$ cat config.mk
export PLATFORM = ihp-sg13g2
export DESIGN_NAME = pipe_skid_reg
export DESIGN_NICKNAME = d
export VERILOG_FILES = /design/src/rtl/my_types_pkg.sv /design/src/rtl/pipe_sat_cnt.sv /design/src/rtl/pipe_skid_reg.sv
export SDC_FILE = /design/constraint.sdc
export NUM_CORES = 1
export LEC_CHECK = 0
export ABC_AREA = 1
export BUFFER_PORTS_ARGS = -buffer_cell sg13g2_buf_4
export CORE_MARGIN = 25
export CORE_UTILIZATION = 57
export DETAILED_ROUTE_END_ITERATION = 6
export HOLD_SLACK_MARGIN = 0.15
export PLACE_DENSITY_LB_ADDON = 0.15
export SYNTH_ARGS = -nofsm -noshare
export SYNTH_HDL_FRONTEND = slang
export SYNTH_HIERARCHICAL = 1
export SYNTH_SLANG_ARGS = --single-unit
$ cat constraint.sdc
create_clock -name CLK -period 2.76 [get_ports CLK]
set_input_delay 0.276 -clock CLK [delete_from_list [all_inputs] [get_ports CLK]]
set_output_delay 0.276 -clock CLK [all_outputs]
set_load 0.005 [all_outputs]
$ cat src/rtl/my_types_pkg.sv
// Shared types for the pipeline skid register.
// State encoding, max occupancy and a state-to-count helper.
package my_types_pkg;

    typedef enum logic [1:0] {
        PS_EMPTY = 2'd0,
        PS_ONE   = 2'd1,
        PS_TWO   = 2'd2
    } pipe_state_t;

    localparam int unsigned PIPE_MAX_OCC = 2;

    function automatic logic [1:0] pipe_occ(input pipe_state_t s);
        logic [1:0] n;
        n = 2'd0;
        unique case (s)
            PS_EMPTY: n = 2'd0;
            PS_ONE:   n = 2'd1;
            PS_TWO:   n = 2'(PIPE_MAX_OCC);
            default:  n = 2'd0;
        endcase
        return n;
    endfunction

endpackage

$ cat src/rtl/pipe_sat_cnt.sv
// Saturating event counter with synchronous clear.
// Adds 0..2 per cycle and sticks at all-ones.
module pipe_sat_cnt #(
    parameter int CNT_W = 16
) (
    input  logic             CLK,
    input  logic             nRST,
    input  logic             clr,
    input  logic [1:0]       inc,
    output logic [CNT_W-1:0] count
);

    localparam logic [CNT_W+1:0] MAX = {2'b00, {CNT_W{1'b1}}};

    logic [CNT_W+1:0] sum;

    // Widened sum so overflow is visible before clamping.
    always_comb begin
        sum = {2'b00, count} + {{CNT_W{1'b0}}, inc};
    end

    // Reset and clear beat counting; clamp at the maximum.
    always_ff @(posedge CLK) begin
        if (!nRST) begin
            count <= '0;
        end else if (clr) begin
            count <= '0;
        end else if (sum > MAX) begin
            count <= '1;
        end else begin
            count <= sum[CNT_W-1:0];
        end
    end

endmodule

$ cat src/rtl/pipe_skid_reg.sv
// Valid/ready pipeline register with optional skid entry.
// Flush drops all entries; stall and drop counters saturate.
module pipe_skid_reg
    import my_types_pkg::*;
#(
    parameter int              WIDTH     = 32,
    parameter logic [WIDTH-1:0] NOP_VALUE = '0,
    parameter bit              SKID_EN   = 1'b1,
    parameter int              CNT_W     = 16
) (
    input  logic             CLK,
    input  logic             nRST,
    input  logic             in_valid,
    output logic             in_ready,
    input  logic [WIDTH-1:0] in_data,
    output logic             out_valid,
    input  logic             out_ready,
    output logic [WIDTH-1:0] out_data,
    input  logic             flush,
    input  logic             cnt_clr,
    output logic [1:0]       occupancy,
    output logic [CNT_W-1:0] stall_cnt,
    output logic [CNT_W-1:0] drop_cnt
);

    pipe_state_t      state_q, state_d;
    logic [WIDTH-1:0] main_q, main_d;
    logic [WIDTH-1:0] skid_q, skid_d;
    logic [1:0]       occ_q;
    logic             accept, deliver;
    logic [1:0]       stall_inc, drop_inc;

    // Handshake: skid mode never looks at out_ready for in_ready.
    always_comb begin
        out_valid = (state_q != PS_EMPTY) & ~flush;
        if (SKID_EN) begin
            in_ready = (state_q != PS_TWO) & ~flush;
        end else begin
            in_ready = ((state_q == PS_EMPTY) | out_ready) & ~flush;
        end
        accept  = in_valid & in_ready;
        deliver = out_valid & out_ready;
    end

    // Next state and payload moves; flush empties everything.
    always_comb begin
        state_d = state_q;
        main_d  = main_q;
        skid_d  = skid_q;
        if (flush) begin
            state_d = PS_EMPTY;
            main_d  = NOP_VALUE;
            skid_d  = NOP_VALUE;
        end else begin
            unique case (state_q)
                PS_EMPTY: begin
                    if (accept) begin
                        state_d = PS_ONE;
                        main_d  = in_data;
                    end
                end
                PS_ONE: begin
                    if (accept && deliver) begin
                        main_d = in_data;
                    end else if (accept && SKID_EN) begin
                        state_d = PS_TWO;
                        skid_d  = in_data;
                    end else if (deliver) begin
                        state_d = PS_EMPTY;
                        main_d  = NOP_VALUE;
                    end
                end
                PS_TWO: begin
                    if (deliver) begin
                        state_d = PS_ONE;
                        main_d  = skid_q;
                        skid_d  = NOP_VALUE;
                    end
                end
                default: begin
                    state_d = PS_EMPTY;
                    main_d  = NOP_VALUE;
                    skid_d  = NOP_VALUE;
                end
            endcase
        end
    end

    // State, payload and occupancy registers.
    always_ff @(posedge CLK) begin
        if (!nRST) begin
            state_q <= PS_EMPTY;
            main_q  <= NOP_VALUE;
            skid_q  <= NOP_VALUE;
            occ_q   <= 2'd0;
        end else begin
            state_q <= state_d;
            main_q  <= main_d;
            skid_q  <= skid_d;
            occ_q   <= pipe_occ(state_d);
        end
    end

    // Counter increments: one per stalled cycle, held count on flush.
    always_comb begin
        stall_inc = {1'b0, out_valid & ~out_ready};
        drop_inc  = flush ? occ_q : 2'd0;
    end

    assign out_data  = main_q;
    assign occupancy = occ_q;

    pipe_sat_cnt #(.CNT_W(CNT_W)) u_stall (
        .CLK   (CLK),
        .nRST  (nRST),
        .clr   (cnt_clr),
        .inc   (stall_inc),
        .count (stall_cnt)
    );

    pipe_sat_cnt #(.CNT_W(CNT_W)) u_drop (
        .CLK   (CLK),
        .nRST  (nRST),
        .clr   (cnt_clr),
        .inc   (drop_inc),
        .count (drop_cnt)
    );

endmodule

==> run metrics, run 1 <==
status=complete, but fails checks; violated checks=max-fanout violations; final antenna-violating net count=0; Worst Hold Class=in2reg; max-fanout violation count=1; post-synthesis cell type count=26; Post-Syn Area=about 11000 sq um; n_diodes=0; most frequent cells in the layout=nand2_1 (127), buf_4 (107), dfrbpq_1 (100), tiehi (100), nor2_1 (81); Yosys reg bits=100; Pre-antenna DRT Iters=4; area of the multi-input gates=4912 sq um; Req. time, crit path=2960 ps; clk sinks=100; Post-Place Worst Slack=about 130 ps; first-pass GRT wire length=32.21 mm; RR Startpoint=state_q[1]$_SDFF_PN0_; vias in the first global route=5152; Setup Skew=4.397 ps; Max Buffers Root-to-Sink=2; RSZ-0062 raised after global routing=no; slew of the pin with the lowest slew margin=325.8 ps; Core Area=17970 sq um; Post-Place Cells=928; largest net degree at the start of global routing=17; total of max-cap violations=0; crit path capture type=flip-flop; TNS Setup=0 ps; highest clock rate=400.7 MHz; H-tree levels=4; final net count=about 990; Final Hold Fails=0; Syn-to-layout area delta=25.10%; WL Metal2=10.94 mm; most common cell after layout, fill and taps aside=nand2_1; crit path max fanout=8; Static Leak=381.1 nW; Die Y-Extent=186.3 microns; Setup CP Type=reg2reg; Die ar.=34710 sq um; WL final=20.06 mm; port bufs=105; final period utilization=0.9041; non-filler cells, final=961; register area=~5000 sq um; clock transition at the registers of the reported paths=40 ps; Hold Path Origin=nRST; post-CTS resize count=0; DRT iter0 DRCs=229; TritonCTS buffer count=17; tap cells=0; Post-Synthesis Cells=711; Final Slew Violations=0; Die Wd=186.3 microns; CP Launch Point=state_q[1]$_SDFF_PN0_; site row count=35; CTS tree=built; Fill cells=roughly 830; share of cells above drive strength 1=0.2653; area post-placement=12750 sq um; initial core utilization=0.5893; # setup viols final=0; final critical-path required period=2495 ps; Metal3 wire length=8.634 mm; Via density=about 5.1; Root Driver=buf_4; Yosys warning total=5; maximum VDD drop=5300 uV; worst rel slew slack=0.8701; Final Hold Slack=180.1 ps; Total Power=between 3 and 4 mW; Hold Path Cell Cnt=4; pwr dens=232.7 nW/um^2; initial antenna violation count=0; post-route setup slack=264.7 ps; Crit path arrival time=2700 ps; Final HPWL DP=16.22 mm; crit path launch type=flip-flop; WL/cell=about 21 microns; DRC=0; Post-Syn Area per Cell=14.90 sq um; Global Route Usage Sum=0.07930; Seq/Total Area, Yosys=0.4626; R2R cell count=14; Post-Layout Inst Area=13250 sq um; Metal4 WL=489 microns; RePlAce Congestion=~0.5; Skew-Pair Late Insertion Delay=330 ps; Final Core Density=0.7372; # IOs=106; grt ovf=0; detailed-route via count=4906
## final timing paths
| check | to | slack, ps |
|---|---|---|
| worst min-delay path | u_drop/count[14]$_SDFF_PP0_ | 180 |
| worst min register to register | skid_q[0]$_SDFFE_PP0P_ | 310 |
| worst max-delay path | u_stall/count[1]$_SDFF_PP0_ | 260 |
| worst max register to register | u_stall/count[1]$_SDFF_PP0_ | 260 |
## routing by layer
| layer | global-route usage | vias up | part of all wire |
|---|---|---|---|
| Metal1 | - | 2674 | - |
| Metal2 | 0.2031 | 2147 | 0.55 |
| Metal3 | 0.1227 | 85 | 0.43 |
| Metal4 | 0.0005225 | 0 | 0.024 |
| Metal5 | 0 | - | 0 |
## Yosys cell counts (all sizes together)
master	n	area [sq um]
nand2	165	1335
nor2	112	925.3
dfrbpq	100	4899
nand3	72	653.2
nor2b	52	475.4
buf	45	511.7
nand2b	42	544.3
inv	41	239.5
a21oi	35	426.4
xnor2	20	290.3
o21ai	10	90.72
nor3	8	123.4
and2	4	36.29
tiehi	3	21.77
nand4	1	10.89
tielo	1	7.258
## registers in the layout (all words and copies together), names as in the netlist
name,cells
state_q,2
skid_q,32
u_drop/count,16
occupancy,2
out_data,32
u_stall/count,16
## critical path: stages (launching register included)
cell and delay, ps:
dfrbpq_1 250, nor2_2 90, nor3_1 210, nand2_2 100, o21ai_1 210, nand3_1 130, buf_4 100, nor3_2 120
nand3_1 190, nor3_2 160, nand3_1 210, nor3_2 160, nand3_1 170, buf_2 190, a21oi_2 80
## power breakdown
group / internal, mW / switching (mW)
clock: 0.450 / 0.361
sequential: 1.99 / 0.00919
combinational: 0.121 / 0.149
## area by class of cell
type	count	share of cell area
inverter	41	0.01808
clock inverter	12	0.004930
clock buffer	17	0.02958
timing repair buffer	168	0.1511
multi-input combinational	521	0.3707
tie	102	0.05588
sequential	100	0.3698
## cells by family (layout without fill, tap and decap cells)
logic type	count (synthesis)	count (layout)	share of synthesized area
flip-flops	100	100	0.4626
XOR/XNOR	20	20	0.02741
other	4	102	0.002741
buffers and inverters	86	238	0.07093
AO/OA/AOI/OAI	45	45	0.04883
AND/OR/NAND/NOR	456	456	0.3875
## timing repair
item | 4_1_cts | 5_1_grt
hold buffers | 1 | 0
setup endpoints to repair | 0 | 10
setup buffers | 0 | 3
endpoints found under the hold margin | 2 | 0
Power figures use the tool's default switching activity.
==> run 2, diff against run 1 <==
--- a/config.mk
+++ b/config.mk
@@ -5,7 +5,6 @@
 export SDC_FILE = /design/constraint.sdc
 export NUM_CORES = 1
 export LEC_CHECK = 0
-export ABC_AREA = 1
 export BUFFER_PORTS_ARGS = -buffer_cell sg13g2_buf_4
 export CORE_MARGIN = 25
 export CORE_UTILIZATION = 57
==> run 2 against run 1 <==
The flow still finishes with violations (max-fanout violations); clock power up 1%; core utilization increased by 3.6 points; cell area shrank 0.29%; worst setup slack improved by 730 ps; final cell count fell by 5.3%; global-route usage up 1.2 points; first-iteration DRC count rose by 120%; sequential power barely moved; sequential share of layout area rose by 0.11 points; largest cell class is now registers; largest power group unchanged; highest routed layer unchanged.
==> run metrics, run 2 <==
Die Wd=around 180 microns; Psw=just over 0.5 mW; Static Leak=~330 nW; tap cells=0; grt ovf=0; initial core utilization=0.5939; Comb pwr share=0.080; detailed-route via count=5432; Final Hold Fails=0; Setup CP Type=in2reg; Die ar.=~34000 sq um; crit path max fanout=8; critical path's top delay family=buffers and inverters; Root Driver=buf_4; R2R cell count=7; Total Power=3.062 mW; list of most frequent post-synthesis cells=dfrbpq_1 (100), nor3_1 (78), a22oi_1 (66); # setup viols final=0; n_diodes=0; DRC=0; Final HPWL DP=17.30 mm; most common cell after layout, fill and taps aside=buf_4; post-synthesis cell type count=38; Crit path arrival time=1970 ps; share of cells above drive strength 1=0.1901; cells along the critical path=dlygate4sd3_1 > buf_4 > buf_1 > nand2b_1 > nor3_2 > buf_1 > buf_1 > nand2_2 > o21ai_1; pwr dens=231.8 nW/um^2; Area contributors post-synth=dfrbpq_1 (48%), a22oi_1 (7.1%), nor3_1 (7.0%); largest family of logic cells by synthesized area=simple AND/OR/NAND/NOR gates; max-fanout violation count=1; WL/cell=24.71 microns; Global Route Usage Sum=0.09177; cell mode on critical path=buf_1; port bufs=roughly 110; Syn-to-layout area delta=30.18%; violated checks=max-fanout violations; Hold Path Cell Cnt=3; Post-Synthesis Cells=638; highest clock rate=566.2 MHz; Yosys reg bits=100; final net count=approximately 940; XOR/XNOR share of the synthesized area=0.01431; TritonCTS buffer count=17; Pre-antenna DRT Iters=5; crit path buf inv count=5; Max Buffers Root-to-Sink=2; Top FF cell, synth=dfrbpq_1; crit path max-delay cell type=dlygate4sd3_1; WL final=22.48 mm; largest net degree at the start of global routing=17; slew of the pin with the lowest slew margin=578.2 ps; Die Y-Extent=183.4 microns; area post-placement=approximately 12000 sq um; Clk pwr share=0.268; post-synth top area share=0.4829; CP Depth=9; Skew-Pair Late Insertion Delay=about 340 ps; RePlAce Congestion=between 0.5 and 0.6; Post-Syn Area=10150 sq um; initial antenna violation count=0; Final Slew Violations=0; crit path launch type=primary input; Post-Place Cells=between 800 and 900; status=complete, but fails checks; Yosys warning total=5; TNS Setup=0 ps; total of max-cap violations=0; multiplexer share of the synthesized area=0; Post-Syn Area per Cell=15.91 sq um; Via density=5.969; most instantiated library cell after synthesis=dfrbpq_1; simple-gate portion of the synthesized area=0.2550; final antenna-violating net count=0; most frequent cells in the layout=buf_4 (106), dfrbpq_1 (100), tiehi (100); DRT iter0 DRCs=512; Compound-Gate Fraction of Synth Area=0.1591; Worst Hold Class=in2reg; vias in the first global route=5337; crit path capture type=flip-flop; # IOs=106; Setup Skew=4.374 ps; Core Area=roughly 17000 sq um; Seq/Total Area, Yosys=0.4829; final critical-path required period=1766 ps; first-pass GRT wire length=about 36 mm; maximum VDD drop=~2700 uV; Internal Power=~2.6 mW; post-CTS resize count=0; final period utilization=0.6399; clk sinks=100; site row count=34; sequential share of power=0.652; Fill cells=741; Synth area leader=dfrbpq_1; Req. time, crit path=2960 ps; clock transition at the registers of the reported paths=40 ps; H-tree levels=4; Sw Ratio=0.1661; CTS tree=built; Post-Layout Inst Area=13210 sq um; RSZ-0062 raised after global routing=no; slowest stage delay, CP=~380 ps; worst rel slew slack=0.7694; non-filler cells, final=910
-- run 2: final timing paths --
| check | startpoint | end | slack (ps) |
|---|---|---|---|
| min | nRST | state_q[1]$_SDFF_PN0_ | 210 |
| max reg2reg | state_q[0]$_SDFF_PN0_ | u_stall/count[11]$_SDFF_PP0_ | 1130 |
| min reg2reg | skid_q[7]$_SDFFE_PP0P_ | skid_q[7]$_SDFFE_PP0P_ | 300 |
| max | out_ready | skid_q[15]$_SDFFE_PP0P_ | 990 |
-- run 2: cell families (layout without fill, tap and decap cells) --
| kind of cell | after synthesis | count (layout) |
|---|---|---|
| DFF | 100 | 100 |
| and+or+nand+nor | 266 | 266 |
| xor gates and xnor gates | 10 | 10 |
| AOI/OAI and AO/OA | 156 | 156 |
| buffers and inverters | 102 | 275 |
| other | 4 | 103 |
-- run 2: cell type report --
class / count / area, sq um / share of cell area
flip-flops and latches: 100 / 4899 / 0.3708
tie cells: 103 / 747.5 / 0.05659
clock buffers: 17 / 391.9 / 0.02967
inverters: 49 / 266.7 / 0.02019
multi-input cells: 432 / 4349 / 0.3292
repair buffers: 197 / 2491 / 0.1886
clock inverters: 12 / 65.32 / 0.004944
-- run 2: metrics by stage --
step / setup slack, ps / utilization / hold WS, ps
after floorplan: 1171 / - / 272.1
after global placement: 1056 / 0.7148 / 286.3
after detailed placement: 955.0 / 0.7148 / 290.6
after CTS: 1026 / 0.7731 / 198.2
after global routing: 920.5 / 0.7731 / 206.1
final: 993.8 / 0.7731 / 207.9
-- run 2: per-layer routing --
layer / global-route usage / vias up / wire length (microns)
Metal4: 0.002532 / 0 / 1262
Metal2: 0.2547 / 2455 / 12380
Metal5: 0 / - / 0
Metal1: - / 2759 / -
Metal3: 0.1252 / 218 / 8839
-- run 2: repair_timing --
| item | 4_1_cts | 5_1_grt |
|---|---|---|
| hold endpoints to repair | 53 | 0 |
| hold buffers | 33 | 0 |
| setup buffers | 0 | 0 |
-- run 2: power groups by stage --
stage | clock [mW] | combinational, mW | sequential [mW]
floorplan | 0 | 0.122 | 2.02
global placement | 0 | 0.203 | 2.02
detailed placement | 0 | 0.208 | 2.02
CTS | 0.834 | 0.239 | 2.00
global route | 0.892 | 0.269 | 2.00
finish | 0.820 | 0.244 | 2.00
-- run 2: tightest hold or removal path: stages --
cell,delay (ps)
buf_4,70
nand2b_1,100
nor3_1,60
==> run 3, diff against run 2 <==
--- a/config.mk
+++ b/config.mk
@@ -7,7 +7,7 @@
 export LEC_CHECK = 0
 export BUFFER_PORTS_ARGS = -buffer_cell sg13g2_buf_4
 export CORE_MARGIN = 25
-export CORE_UTILIZATION = 57
+export CORE_UTILIZATION = 51
 export DETAILED_ROUTE_END_ITERATION = 6
 export HOLD_SLACK_MARGIN = 0.15
 export PLACE_DENSITY_LB_ADDON = 0.15
==> constraint.sdc (replaced) <==
create_clock -name CLK -period 1.4 [get_ports CLK]
set_input_delay 0.14 -clock CLK [delete_from_list [all_inputs] [get_ports CLK]]
set_output_delay 0.14 -clock CLK [all_outputs]
set_load 0.005 [all_outputs]
==> run 3 against run 2 <==
The flow still finishes with violations (max-fanout violations); worst hold slack gained 6.4 ps; highest routed layer unchanged; core utilization shrank 4.9 points; via count grew 3.2%; largest power group unchanged; worst setup slack lost 910 ps; total power grew 130%; register-to-register slack lost 1000 ps; critical path depth shrank 1; clock power grew to 3.2 times the previous value; clock skew is essentially flat; global-route usage shrank 0.62 points.
==> run metrics, run 3 (synthesis gave the netlist of run 2 again) <==
vias in the first global route=5556; Setup CP Type=in2reg; post-route setup slack=79.25 ps; Final Slew Violations=0; Die ar.=36500 sq um; max-fanout violation count=1; worst rel slew slack=0.8843; WL/cell=24.92 microns; clock transition at the registers of the reported paths=approximately 30 ps; register area=4899 sq um; cells along the critical path=dlygate4sd3_1 > buf_4 > nor2b_2 > buf_1 > buf_1 > a22oi_1 > a22oi_1 > nor3_1; highest clock rate=between 700 and 800 MHz; CTS tree=built; grt ovf=0; Global Route Usage Sum=0.08553; slew of the pin with the lowest slew margin=around 290 ps; Total Power=7.039 mW; crit path capture type=flip-flop; DRT iter0 DRCs=480; Max Buffers Root-to-Sink=2; Die Y-Extent=191.1 microns; Fill cells=866; # setup viols final=0; DRC=0; Post-Place Worst Slack=56.88 ps; # IOs=106; Skew-Pair Late Insertion Delay=300 ps; final critical-path required period=1321 ps; pwr dens=roughly 510 nW/um^2; tap cells=0; Syn-to-layout area delta=36.10%; status=complete, but fails checks; WL Metal2=12.58 mm; crit path launch type=primary input; Core Area=19070 sq um; maximum VDD drop=11310 uV; Metal4 WL=1.056 mm; crit path max-delay cell type=dlygate4sd3_1; crit path max fanout=8; RePlAce Congestion=0.5105; total of max-cap violations=0; crit path buf inv count=4; Metal3 wire length=~9.6 mm; TNS Setup=0 ps; most common cell after layout, fill and taps aside=buf_4; initial core utilization=0.5321; violated checks=max-fanout violations; TritonCTS buffer count=17; Static Leak=431.2 nW; slowest stage delay, CP=370 ps; Setup Skew=4.238 ps; Post-Place Cells=863; Root Driver=buf_8; final net count=960; Final Hold Fails=0; most frequent cells in the layout=buf_4 (107), dfrbpq_1 (100), tiehi (100); clk sinks=100; Final HPWL DP=18.07 mm; Req. time, crit path=approximately 1600 ps; WL final=23.22 mm; RSZ-0062 raised after global routing=no; area of the multi-input gates=about 4400 sq um; largest net degree at the start of global routing=17; n_diodes=0; final period utilization=0.9434; critical path's top delay family=buffers and inverters; Pre-antenna DRT Iters=5; Die Wd=approximately 190 microns; Final Hold Slack=214.3 ps; site row count=36; Worst Hold Class=in2reg; first-pass GRT wire length=36.50 mm; final antenna-violating net count=0; share of cells above drive strength 1=0.2060; non-filler cells, final=932; detailed-route via count=5606; Crit path arrival time=around 1500 ps; H-tree levels=4; port bufs=105; Via density=between 6 and 7; initial antenna violation count=0
run 3: cell types whose count changed in the layout (fill, tap and decap cells not counted), sizes merged:
cell         previous run  this run
buf                   181       201
dlygate4sd3            33        35
run 3: timing repair:
item,4_1_cts,5_1_grt
setup buffers,0,5
gates resized for setup,0,3
endpoints found under the setup margin,0,22
hold endpoints to repair,72,0
hold buffers,35,0
run 3: tightest hold or removal path: cells and delay by family:
family                 cells  cell delay (ps)
AO/OA/AOI/OAI              1               60
XOR/XNOR                   1               90
buffers and inverters      1               70
AND/OR/NAND/NOR            1              110
run 3: area by class of cell:
| type | instances | area share |
|---|---|---|
| inverters | 49 | 0.01931 |
| clock inverters | 12 | 0.004729 |
| tie cells | 103 | 0.05413 |
| multi-input cells | 432 | 0.3154 |
| repair buffers | 219 | 0.1975 |
| flip-flops and latches | 100 | 0.3547 |
| clock buffers | 17 | 0.05426 |
run 3: stage by stage:
stage / cell area (sq um) / utilization
after floorplan: 10870 / -
after CTS: 13770 / 0.7218
final: 13810 / 0.7241
after global routing: 13810 / 0.7241
after detailed placement: 12380 / 0.6492
after global placement: 12380 / 0.6492
run 3: path summary, 6_finish.rpt:
path                                             start                           end  slack, ps  depth (start not counted)
worst max-delay path                          in_valid     out_data[27]$_SDFFE_PP0P_         80                          8
worst min-delay path                             flush    u_drop/count[0]$_SDFF_PP0_        210                          4
worst max register to register   state_q[1]$_SDFF_PN0_  u_stall/count[13]$_SDFF_PP0_        100                          7
worst min register to register  skid_q[8]$_SDFFE_PP0P_        skid_q[8]$_SDFFE_PP0P_        300                          2
run 3: report_power, final:
| part | internal (mW) | switching [mW] | total (mW) |
|---|---|---|---|
| Combinational | 0.241 | 0.257 | 0.498 |
| Clock | 1.74 | 0.857 | 2.59 |
| Sequential | 3.93 | 0.0207 | 3.95 |
| Total | 5.90 | 1.14 | 7.04 |
run 3: layer usage:
layer / track usage / share of wire
Metal2: 0.2271 / 0.54
Metal3: 0.1263 / 0.41
Metal4: 0 / 0.045
Metal5: 0 / 0
